## src/rtl/ahb_bus_matrix_out_stage_n.sv

```systemverilog
// ahb_bus_matrix_out_stage_n
//   Output stage of the AHB bus matrix, one instance per shared slave port.
//   Arbitrates between the held transfers of NUM_PORTS input stages, drives
//   the winner's address/control to the slave, then the write data of the
//   port that owns the data phase. Generates HREADYMUXM and per-port active
//   flags. Bursts (BUSY/SEQ) and locked sequences keep the current grant.
//
//   Configuration macro: AHB_OUT_STAGE_FIXED_PRIO_EN
//     defined   -> lowest requesting port index wins a free arbitration
//     undefined -> round-robin, previous winner ranks last
//
// Ports
//   HCLK, HRESETn         clock, synchronous active-low reset
//   sel_op/held_tran_op/write_op/mastlock_op   per-port HSEL/HeldTran/HWRITE/HMASTLOCK
//   trans_op/size_op/burst_op/prot_op/master_op per-port HTRANS/HSIZE/HBURST/HPROT/HMASTER
//   addr_op/auser_op/wdata_op/wuser_op         per-port HADDR/HAUSER/HWDATA/HWUSER
//   HREADYOUTM            slave HREADYOUT
//   active_op             one-hot, port owning the address phase
//   H*M                   muxed slave-side AHB signals, HREADYMUXM ready
module ahb_bus_matrix_out_stage_n #(
  parameter int unsigned NUM_PORTS = 2,
  parameter int unsigned ADDR_W    = 32,
  parameter int unsigned DATA_W    = 32,
  parameter int unsigned USER_W    = 32
) (
  input  logic                          HCLK,
  input  logic                          HRESETn,
  input  logic [NUM_PORTS-1:0]          sel_op,
  input  logic [NUM_PORTS-1:0]          held_tran_op,
  input  logic [NUM_PORTS-1:0]          write_op,
  input  logic [NUM_PORTS-1:0]          mastlock_op,
  input  logic [2*NUM_PORTS-1:0]        trans_op,
  input  logic [3*NUM_PORTS-1:0]        size_op,
  input  logic [3*NUM_PORTS-1:0]        burst_op,
  input  logic [4*NUM_PORTS-1:0]        prot_op,
  input  logic [4*NUM_PORTS-1:0]        master_op,
  input  logic [ADDR_W*NUM_PORTS-1:0]   addr_op,
  input  logic [USER_W*NUM_PORTS-1:0]   auser_op,
  input  logic [USER_W*NUM_PORTS-1:0]   wuser_op,
  input  logic [DATA_W*NUM_PORTS-1:0]   wdata_op,
  input  logic                          HREADYOUTM,
  output logic [NUM_PORTS-1:0]          active_op,
  output logic                          HSELM,
  output logic                          HWRITEM,
  output logic                          HMASTLOCKM,
  output logic                          HREADYMUXM,
  output logic [1:0]                    HTRANSM,
  output logic [2:0]                    HSIZEM,
  output logic [2:0]                    HBURSTM,
  output logic [3:0]                    HPROTM,
  output logic [3:0]                    HMASTERM,
  output logic [ADDR_W-1:0]             HADDRM,
  output logic [USER_W-1:0]             HAUSERM,
  output logic [DATA_W-1:0]             HWDATAM,
  output logic [USER_W-1:0]             HWUSERM
);

  localparam int unsigned PORT_W = (NUM_PORTS > 1) ? $clog2(NUM_PORTS) : 1;

  typedef enum logic [1:0] {
    TRN_IDLE   = 2'b00,
    TRN_BUSY   = 2'b01,
    TRN_NONSEQ = 2'b10,
    TRN_SEQ    = 2'b11
  } htrans_e;

  logic [PORT_W-1:0]    addr_in_port_q, addr_in_port_d;
  logic                 no_port_q, no_port_d;
  logic [PORT_W-1:0]    data_in_port_q;
  logic                 slave_sel_q;
  logic                 hsel_lock_q, hsel_lock_d;
  logic [NUM_PORTS-1:0] req;
  logic                 hlock_arb;
  logic                 burst_hold;
  logic                 found;
  int unsigned          rr_idx;

  assign req        = held_tran_op & sel_op;
  assign HREADYMUXM = slave_sel_q ? HREADYOUTM : 1'b1;

  // Address/control mux: all zero when no port owns the address phase.
  always_comb begin
    active_op  = '0;
    HSELM      = 1'b0;
    HWRITEM    = 1'b0;
    HMASTLOCKM = 1'b0;
    HTRANSM    = '0;
    HSIZEM     = '0;
    HBURSTM    = '0;
    HPROTM     = '0;
    HMASTERM   = '0;
    HADDRM     = '0;
    HAUSERM    = '0;
    for (int unsigned i = 0; i < NUM_PORTS; i++) begin
      if (!no_port_q && (addr_in_port_q == PORT_W'(i))) begin
        active_op[i] = 1'b1;
        HSELM        = sel_op[i];
        HWRITEM      = write_op[i];
        HMASTLOCKM   = mastlock_op[i];
        HTRANSM      = trans_op[2*i +: 2];
        HSIZEM       = size_op[3*i +: 3];
        HBURSTM      = burst_op[3*i +: 3];
        HPROTM       = prot_op[4*i +: 4];
        HMASTERM     = master_op[4*i +: 4];
        HADDRM       = addr_op[ADDR_W*i +: ADDR_W];
        HAUSERM      = auser_op[USER_W*i +: USER_W];
      end
    end
  end

  // Write-data mux follows the data-phase owner, not the current grant.
  always_comb begin
    HWDATAM = '0;
    HWUSERM = '0;
    for (int unsigned i = 0; i < NUM_PORTS; i++) begin
      if (data_in_port_q == PORT_W'(i)) begin
        HWDATAM = wdata_op[DATA_W*i +: DATA_W];
        HWUSERM = wuser_op[USER_W*i +: USER_W];
      end
    end
  end

  // Lock tracking and next-grant decision.
  always_comb begin
    hsel_lock_d    = hsel_lock_q;
    addr_in_port_d = addr_in_port_q;
    no_port_d      = no_port_q;
    found          = 1'b0;
    rr_idx         = 0;

    if (HSELM && HTRANSM[1] && HMASTLOCKM)
      hsel_lock_d = 1'b1;
    else if (!HMASTLOCKM)
      hsel_lock_d = 1'b0;

    // hsel_lock covers IDLE cycles with HSEL low inside a locked sequence.
    hlock_arb  = HMASTLOCKM & (hsel_lock_q | HSELM);
    burst_hold = !no_port_q && ((HTRANSM == TRN_BUSY) || (HTRANSM == TRN_SEQ));

    if (!hlock_arb && !burst_hold) begin
`ifdef AHB_OUT_STAGE_FIXED_PRIO_EN
      for (int unsigned i = 0; i < NUM_PORTS; i++) begin
        if (!found && req[i]) begin
          found          = 1'b1;
          addr_in_port_d = PORT_W'(i);
        end
      end
`else
      // Offsets 1..NUM_PORTS: current owner is visited last.
      for (int unsigned k = 1; k <= NUM_PORTS; k++) begin
        rr_idx = (32'(addr_in_port_q) + k) % NUM_PORTS;
        if (!found && req[rr_idx[PORT_W-1:0]]) begin
          found          = 1'b1;
          addr_in_port_d = rr_idx[PORT_W-1:0];
        end
      end
`endif
      // With no requester the index parks at its previous value.
      no_port_d = !found;
    end
  end

  always_ff @(posedge HCLK) begin
    if (!HRESETn) begin
      addr_in_port_q <= '0;
      no_port_q      <= 1'b1;
      data_in_port_q <= '0;
      slave_sel_q    <= 1'b0;
      hsel_lock_q    <= 1'b0;
    end else if (HREADYMUXM) begin
      addr_in_port_q <= addr_in_port_d;
      no_port_q      <= no_port_d;
      data_in_port_q <= addr_in_port_q;
      slave_sel_q    <= HSELM;
      hsel_lock_q    <= hsel_lock_d;
    end
  end

endmodule

```

## config.mk

```make
export PLATFORM = ihp-sg13g2
export DESIGN_NAME = ahb_bus_matrix_out_stage_n
export DESIGN_NICKNAME = d
export VERILOG_FILES = /design/src/rtl/ahb_bus_matrix_out_stage_n.sv
export SDC_FILE = /design/constraint.sdc
export NUM_CORES = 1
export LEC_CHECK = 0
export BUFFER_PORTS_ARGS = -buffer_cell sg13g2_buf_2
export CAP_MARGIN = 20
export CORE_MARGIN = 25
export CORE_UTILIZATION = 33
export CTS_BUF_LIST = sg13g2_buf_16
export DETAILED_ROUTE_END_ITERATION = 6
export PLACE_DENSITY = 0.9
export SLEW_MARGIN = 30
export SYNTH_ARGS = -nofsm -noshare
export SYNTH_HDL_FRONTEND = slang
export SYNTH_SLANG_ARGS = --single-unit
```

## constraint.sdc

```tcl
create_clock -name HCLK -period 1.73 [get_ports HCLK]
set_clock_uncertainty 0.05 [all_clocks]
set_input_delay 0.0865 -clock HCLK [delete_from_list [all_inputs] [get_ports HCLK]]
set_output_delay 0.0865 -clock HCLK [all_outputs]
set_load 0.02 [all_outputs]
```

==> flow_summary.ini, run 1 <==
[status]
status = finished, final reports clean

[routing]
vias = 4500
dr.pass1.iters = 4
ant_nets = 0
wl_per_cell_um = 36.1
remaining_drc_errors = 0
drtIter0Drc = 280
wirelength_um = 30600
via_per_inst = 5.29

[cells_and_area]
drive_above_1_share = 0.538
n_antenna_cell = 0
fin_nets = 1150
area_growth_pct = 111
instances_no_fill = 850

[floorplanning]
nWellTaps = 0
io_pins = 449
core_um2 = 11400
start_util = 0.342
dieHeight_um = 159
num_rows = 28
dieArea_um2 = 25200
dieWidth_um = 159

[critical_path]
critPathLaunchType = register
crit_arrival_ns = 1.34
critical_path_class = register to output pin
critPathRequiredTime_ns = 1.59
cp_max_fo = 8
worstSetupEndpointType = output pin

[sta]
relSlewSlack = 0.915
finalHoldViolations = 0
tns_ns = 0
layout_setup_ws_ns = 0.257
drv_fanout = 0
tightest_slew_ns = 0.212
period_minus_slack_ns = 1.47
fmax_ghz = 0.679
maxSlewViolCount = 0
rsz0062_at_grt = false
fin_crit_sh = 0.851
finalSetupViolations = 0

[clock_network]
post_cts_resized = 0
hold_buffers = 0
cts.htree.levels = 1
clk_path_buf_depth = 2
clock_sinks = 5
path_clk_slew_ns = 0.02
tritoncts = built
numCtsBuffers = 3
clk_latency_ns = 0.12
cts_root_buffer = buf_16
postCtsSetupBuffers = 0

[yosys]
ys_types = 19
postSynthAreaPerCell_um2 = 10.3
ys_warn_count = 1
ys_ff_latch = 5
synthCells = 378
netlist_area_um2 = 3900
ys_seq_area_frac = 0.0627

[global_route]
antenna_found_initial = 0
grt_pass1_vias = 4324
grt_max_degree = 9
gr-usage-all-layers = 0.155
grt_pass1_wl_um = 40700
grt_overflow = 0

[power_and_ir_drop]
vdd_drop_max_uv = 4850
power_density_nw_per_um2 = 184
p_leak_nw = 276

[place]
dp.cells = 846
globalplace.congestion = 0.789
hpwl_um = 28800
port_buffers = 448
place_ws_ns = 0.407

[hold_path]
hp-class = primary input to register

[run]
cap_violations = 0
-- cell type report --
| cell class | count | area (um2) |
|---|---|---|
| Inverter | 7 | 39.9 |
| Fill cell | 561 | 3200 |
| Clock inverter | 1 | 5.44 |
| Multi-Input combinational cell | 330 | 3310 |
| Sequential cell | 5 | 245 |
| Timing Repair Buffer | 499 | 4460 |
| Clock buffer | 3 | 136 |
| Tie cell | 5 | 36.3 |
-- cell usage after synthesis --
cell	number	share of area
nand2_1	164	0.30
a21oi_1	82	0.19
mux2_1	67	0.31
buf_1	19	0.035
buf_2	15	0.035
inv_1	6	0.0084
dfrbpq_1	5	0.063
nor2_1	4	0.0074
o21ai_1	4	0.0093
a221oi_1	2	0.0074
and2_1	2	0.0046
buf_8	1	0.0060
inv_2	1	0.0019
nand2_2	1	0.0028
nand3_1	1	0.0023
nand3b_1	1	0.0033
nand4_1	1	0.0028
nor2b_1	1	0.0023
tiehi	1	0.0019
-- per-layer routing --
layer	routed length, um	vias to the layer above	global-route usage
Metal5	48	-	0
Metal4	1820	2	0.0174
Metal3	15200	194	0.269
Metal2	13500	2099	0.342
Metal1	-	2205	-
-- layout by cell type (no fill, tap or decap), types with 2 or more instances in the layout --
master and n:
buf_2 451, nand2_1 164, a21oi_1 82, mux2_1 67, buf_1 47, inv_1 7
dfrbpq_1 5, tiehi 5, nor2_1 4, o21ai_1 4, buf_16 3, and2_1 2
a221oi_1 2
-- logic make-up (layout without fill, tap and decap cells) --
logic type | count (synthesis) | after routing | synth area share
buffers and inverters | 42 | 510 | 0.0864
other | 1 | 5 | 0.00186
AOI/OAI and AO/OA | 88 | 88 | 0.207
DFF | 5 | 5 | 0.0627
and+or+nand+nor | 175 | 175 | 0.330
muxes | 67 | 67 | 0.311
-- registers in the layout (all words and copies together), names as in the netlist --
register	count
addr_in_port_q	1
data_in_port_q	1
hsel_lock_q	1
no_port_q	1
slave_sel_q	1
-- stage by stage --
stage / hold WS [ns] / instance area, um2 / total power [mW] / utilization
floorplan: 0.121 / 3930 / 0.659 / -
global placement: 0.218 / 8090 / 1.16 / 0.708
detailed placement: 0.222 / 8090 / 1.19 / 0.708
CTS: 0.0867 / 8230 / 1.51 / 0.720
global route: 0.110 / 8230 / 1.59 / 0.720
finish: 0.103 / 8230 / 1.51 / 0.720
-- power breakdown --
part           internal (mW)  switching [mW]
combinational          0.473           0.558
clock                  0.253          0.0552
sequential             0.165         0.00671
total                  0.892           0.620
-- worst max-delay path, cell delays in order, from the launching register on --
cell,delay (ns)
dfrbpq_1,0.22
buf_1,0.15
buf_1,0.18
buf_1,0.15
buf_1,0.18
nand2_1,0.08
a21oi_1,0.11
buf_2,0.14
-- path summary, 6_finish.rpt --
| path | start | end | slack, ns | cells after the start |
|---|---|---|---|---|
| max reg2reg | addr_in_port_q | no_port_q | 0.53 | 6 |
| min reg2reg | hsel_lock_q | hsel_lock_q | 0.27 | 2 |
| max | addr_in_port_q | HAUSERM[19] | 0.26 | 7 |
| min | HRESETn | slave_sel_q | 0.10 | 3 |
(Power assumes the default switching activity.)
==> inputs of run 2 (changes only) <==
--- a/config.mk
+++ b/config.mk
@@ -12,6 +12,7 @@
 export CTS_BUF_LIST = sg13g2_buf_16
 export DETAILED_ROUTE_END_ITERATION = 6
 export PLACE_DENSITY = 0.9
+export RECOVER_POWER = 25
 export SLEW_MARGIN = 30
 export SYNTH_ARGS = -nofsm -noshare
 export SYNTH_HDL_FRONTEND = slang
==> run 2 against run 1 <==
Final area decreased by 0.79%. Setup slack improved by 0.014 ns. Sequential share of layout area about the same. Total power decreased by 0.91%. Wire length decreased by 0.27%. Core utilization decreased by 0.57 points.
==> flow_summary.ini, run 2 (synthesized netlist as in run 1, its figures left out) <==
[routing]
vias = 4504
via_per_inst = 5.30
dr.pass1.iters = 5
wirelength_um = 30600
ant_nets = 0
remaining_drc_errors = 0
drtIter0Drc = 355
wl_per_cell_um = 36.0

[cells_and_area]
final_cell_mix = buf_2 (415), nand2_1 (164), buf_1 (83)
n_antenna_cell = 0
final_common_cell = buf_2
drive_above_1_share = 0.495
n_fill_cell = 587
fin_nets = 1150
instances_no_fill = 850
area_growth_pct = 109
post-route-cell-area_um2 = 8170

[power_and_ir_drop]
vdd_drop_max_uv = 4880
power_mw = 1.50
power_density_nw_per_um2 = 183
p_leak_nw = 274

[critical_path]
worst-path-buf-inv = 5
critPathRequiredTime_ns = 1.59
critPathSlowestCell = dfrbpq_1
cpMostUsedCell = buf_1
crit_arrival_ns = 1.32
worstSetupEndpointType = output pin
r2r_setup_slack_ns = 0.52
critical_path_class = register to output pin
critPathLaunchType = register
path_delay_family = buffers and inverters
cpPeakStageDelay_ns = 0.22
path_cells = buf_1 > buf_1 > buf_1 > buf_1 > nand2_1 > a21oi_1 > buf_2
cp_max_fo = 8

[global_route]
grt_pass1_vias = 4324
grt_overflow = 0
grt_max_degree = 9
antenna_found_initial = 0
grt_pass1_wl_um = 40700
gr-usage-all-layers = 0.155

[status]
status = finished, final reports clean

[place]
globalplace.congestion = 0.789
port_buffers = 448
hpwl_um = 28800
dp.cells = 846
placed_cell_area_um2 = 8090

[sta]
finalSetupViolations = 0
fmax_ghz = 0.685
tightest_slew_ns = 0.211
tns_ns = 0
rsz0062_at_grt = false
fin_crit_sh = 0.843
finalHoldViolations = 0
maxSlewViolCount = 0
relSlewSlack = 0.916
drv_fanout = 0
period_minus_slack_ns = 1.46

[floorplanning]
dieHeight_um = 159
core_um2 = 11400
dieWidth_um = 159
start_util = 0.342
io_pins = 449
nWellTaps = 0
num_rows = 28
dieArea_um2 = 25200

[clock_network]
cts.htree.levels = 1
clock_sinks = 5
post_cts_resized = 0
cts_root_buffer = buf_16
clk_path_buf_depth = 2
clk_latency_ns = 0.12
hold_buffers = 0
tritoncts = built
path_clk_slew_ns = 0.02
postCtsSetupBuffers = 0
numCtsBuffers = 3

[hold_path]
hp-class = primary input to register

[run]
cap_violations = 0
==> run 2: cell types whose count changed in the layout (fill, tap and decap cells not counted) <==
cell,delta
buf_1,+36
buf_2,-36
==> run 2: path summary, 6_finish.rpt <==
check                               startpoint          end  cells after the start
worst max-delay path            addr_in_port_q  HAUSERM[19]                      7
worst min-delay path                   HRESETn  slave_sel_q                      3
worst max register to register  addr_in_port_q    no_port_q                      6
worst min register to register     hsel_lock_q  hsel_lock_q                      2
==> run 2: layer usage <==
| metal | GRT usage | wire length (um) | part of all wire | up-vias |
|---|---|---|---|---|
| Metal1 | - | - | - | 2204 |
| Metal2 | 0.342 | 13600 | 0.44 | 2094 |
| Metal3 | 0.269 | 15200 | 0.50 | 204 |
| Metal4 | 0.0174 | 1710 | 0.056 | 2 |
| Metal5 | 0 | 48 | 0.0016 | - |
==> run 2: per-stage QoR <==
step / setup slack [ns] / util / hold slack, ns
2_1_floorplan: 0.728 / - / 0.121
3_3_place_gp: 0.525 / 0.708 / 0.218
3_5_place_dp: 0.407 / 0.708 / 0.222
4_1_cts: 0.268 / 0.720 / 0.0867
5_1_grt: 0.158 / 0.715 / 0.110
6_report: 0.271 / 0.715 / 0.0999
==> run 2: power breakdown <==
| group | internal [mW] | total [mW] | switching, mW |
|---|---|---|---|
| clock network | 0.253 | 0.308 | 0.0544 |
| registers | 0.165 | 0.172 | 0.00656 |
| logic | 0.461 | 1.02 | 0.558 |
| total | 0.879 | 1.50 | 0.619 |
==> run 2: worst register-to-register path, stage by stage, from the launching register on <==
cell and delay, ns:
dfrbpq_1 0.22, buf_1 0.20, mux2_1 0.21, a21oi_1 0.08
o21ai_1 0.12, a221oi_1 0.12, nand3b_1 0.10
==> run 2: layout make-up <==
cell class / instances / area [um2] / share of cell area
clock buffers: 3 / 136 / 0.0167
clock inverters: 1 / 5.44 / 0.000666
tie cells: 5 / 36.3 / 0.00444
inverters: 7 / 39.9 / 0.00489
flip-flops and latches: 5 / 245 / 0.0300
repair buffers: 499 / 4390 / 0.538
multi-input cells: 330 / 3310 / 0.406
==> inputs of run 3 (changes only) <==
--- a/config.mk
+++ b/config.mk
@@ -8,10 +8,10 @@
 export BUFFER_PORTS_ARGS = -buffer_cell sg13g2_buf_2
 export CAP_MARGIN = 20
 export CORE_MARGIN = 25
-export CORE_UTILIZATION = 33
+export CORE_UTILIZATION = 30
 export CTS_BUF_LIST = sg13g2_buf_16
 export DETAILED_ROUTE_END_ITERATION = 6
-export PLACE_DENSITY = 0.9
+export PLACE_DENSITY = 0.83
 export RECOVER_POWER = 25
 export SLEW_MARGIN = 30
 export SYNTH_ARGS = -nofsm -noshare
==> constraint.sdc (replaced) <==
create_clock -name HCLK -period 1.45 [get_ports HCLK]
set_clock_uncertainty 0.05 [all_clocks]
set_input_delay 0.0725 -clock HCLK [delete_from_list [all_inputs] [get_ports HCLK]]
set_output_delay 0.0725 -clock HCLK [all_outputs]
set_load 0.02 [all_outputs]
==> run 3 against run 2 <==
Final cell count is 0.94% higher. Combinational power up 21%. Clock power increased by 19%. Flip-flop and latch count unchanged. Global-route usage decreased by 1.2 points. Final area is 0.93% higher. Die area increased by 6.8%. Sequential power up 19%. Critical path depth stayed put. Core utilization is 5.1 points lower. Critical path type unchanged.
==> flow_summary.ini, run 3 (synthesized netlist as in run 1, its figures left out) <==
[status]
status = finished, final reports clean

[cells_and_area]
n_fill_cell = 676
area_growth_pct = 111
drive_above_1_share = 0.493
fin_nets = 1158
final_cell_mix = buf_2 (416), nand2_1 (164), buf_1 (89)
n_antenna_cell = 0
seq_area_um2 = 245
instances_no_fill = 858
final_common_cell = buf_2
multi_input_area_um2 = 3310
post-route-cell-area_um2 = 8240

[global_route]
antenna_found_initial = 0
grt_pass1_wl_um = 39800
gr-usage-all-layers = 0.143
grt_pass1_vias = 4305
grt_overflow = 0
grt_max_degree = 9

[routing]
ant_nets = 0
remaining_drc_errors = 0
dr.pass1.iters = 4
vias = 4476
drtIter0Drc = 312
wirelength_um = 30800
wl_per_cell_um = 35.9
via_per_inst = 5.22

[sta]
tightest_slew_ns = 0.254
drv_fanout = 0
finalHoldViolations = 0
fmax_ghz = 0.779
relSlewSlack = 0.899
hold_slack_ns = 0.0902
maxSlewViolCount = 0
rsz0062_at_grt = false
finalSetupViolations = 0
tns_ns = 0
period_minus_slack_ns = 1.28
fin_crit_sh = 0.885
layout_setup_ws_ns = 0.166

[clock_network]
clk_latency_ns = 0.12
numCtsBuffers = 3
hold_buffers = 0
tritoncts = built
clock_sinks = 5
cts_root_buffer = buf_16
postCtsSetupBuffers = 0
path_clk_slew_ns = 0.02
post_cts_resized = 0
clk_path_buf_depth = 2
cts.htree.levels = 1

[floorplanning]
num_rows = 29
dieArea_um2 = 26900
nWellTaps = 0
io_pins = 449
core_um2 = 12400
start_util = 0.314
dieHeight_um = 164
dieWidth_um = 164

[critical_path]
r2r-start = addr_in_port_q
cp_max_fo = 8
worstSetupEndpointType = output pin
startpoint = addr_in_port_q
critical_path_class = register to output pin
worstRegToRegCells = 6
r2r-end = no_port_q
critPathRequiredTime_ns = 1.33
crit_arrival_ns = 1.16
critPathLaunchType = register
r2r_setup_slack_ns = 0.23
crit_end = HADDRM[21]

[power_and_ir_drop]
vdd_drop_max_uv = 8720
power.share.combinational = 0.682
p_leak_nw = 325
power_density_nw_per_um2 = 218
p_sw_mw = 0.737
swShare = 0.410
p_int_mw = 1.06
power_frac_seq = 0.114
clkPwrFrac = 0.204

[place]
port_buffers = 448
dp.cells = 854
globalplace.congestion = 0.795
hpwl_um = 29000
placed_cell_area_um2 = 8170
place_ws_ns = 0.278

[run]
cap_violations = 0

[hold_path]
hp-class = primary input to register
-- run 3: cell count changes in the layout (fill, tap and decap cells not counted), sizes merged --
cell and delta:
buf +8
-- run 3: cell type report --
cell class,count,area share
timing repair buffer,507,0.542
clock inverter,1,0.000660
inverter,7,0.00484
tie,5,0.00440
sequential,5,0.0297
multi-input combinational,330,0.402
clock buffer,3,0.0165
-- run 3: per-layer routing --
metal   GRT usage  wire length [um]
Metal3      0.243             15300
Metal5    0.00214               138
Metal2      0.327             14000
Metal4    0.00988              1420
-- run 3: worst min path at each step --
stage	startpoint	end	slack [ns]	depth (start not counted)
after floorplan	HRESETn	no_port_q	0.11	1
after global placement	HRESETn	no_port_q	0.20	2
after detailed placement	HRESETn	no_port_q	0.21	2
after CTS	HRESETn	slave_sel_q	0.09	3
after global routing	HRESETn	no_port_q	0.10	2
final	HRESETn	no_port_q	0.09	2
-- run 3: power by group through the flow --
stage | combinational (mW) | clock, mW | sequential (mW)
2_1_floorplan | 0.585 | 0 | 0.201
3_5_place_dp | 1.23 | 0 | 0.206
5_1_grt | 1.31 | 0.378 | 0.206
4_1_cts | 1.24 | 0.370 | 0.205
6_report | 1.23 | 0.367 | 0.204
3_3_place_gp | 1.20 | 0 | 0.205
-- run 3: stage by stage --
| stage | util | power, mW |
|---|---|---|
| 6_report | 0.664 | 1.80 |
| 5_1_grt | 0.664 | 1.90 |
| 4_1_cts | 0.669 | 1.81 |
| 3_5_place_dp | 0.658 | 1.44 |
| 3_3_place_gp | 0.658 | 1.41 |
| 2_1_floorplan | - | 0.786 |
-- run 3: critical path: stages (launching register included) --
cell and delay, ns:
dfrbpq_1 0.22, inv_1 0.14, buf_8 0.12, buf_1 0.12, buf_2 0.15, nand2_1 0.08, a21oi_1 0.10, buf_2 0.13
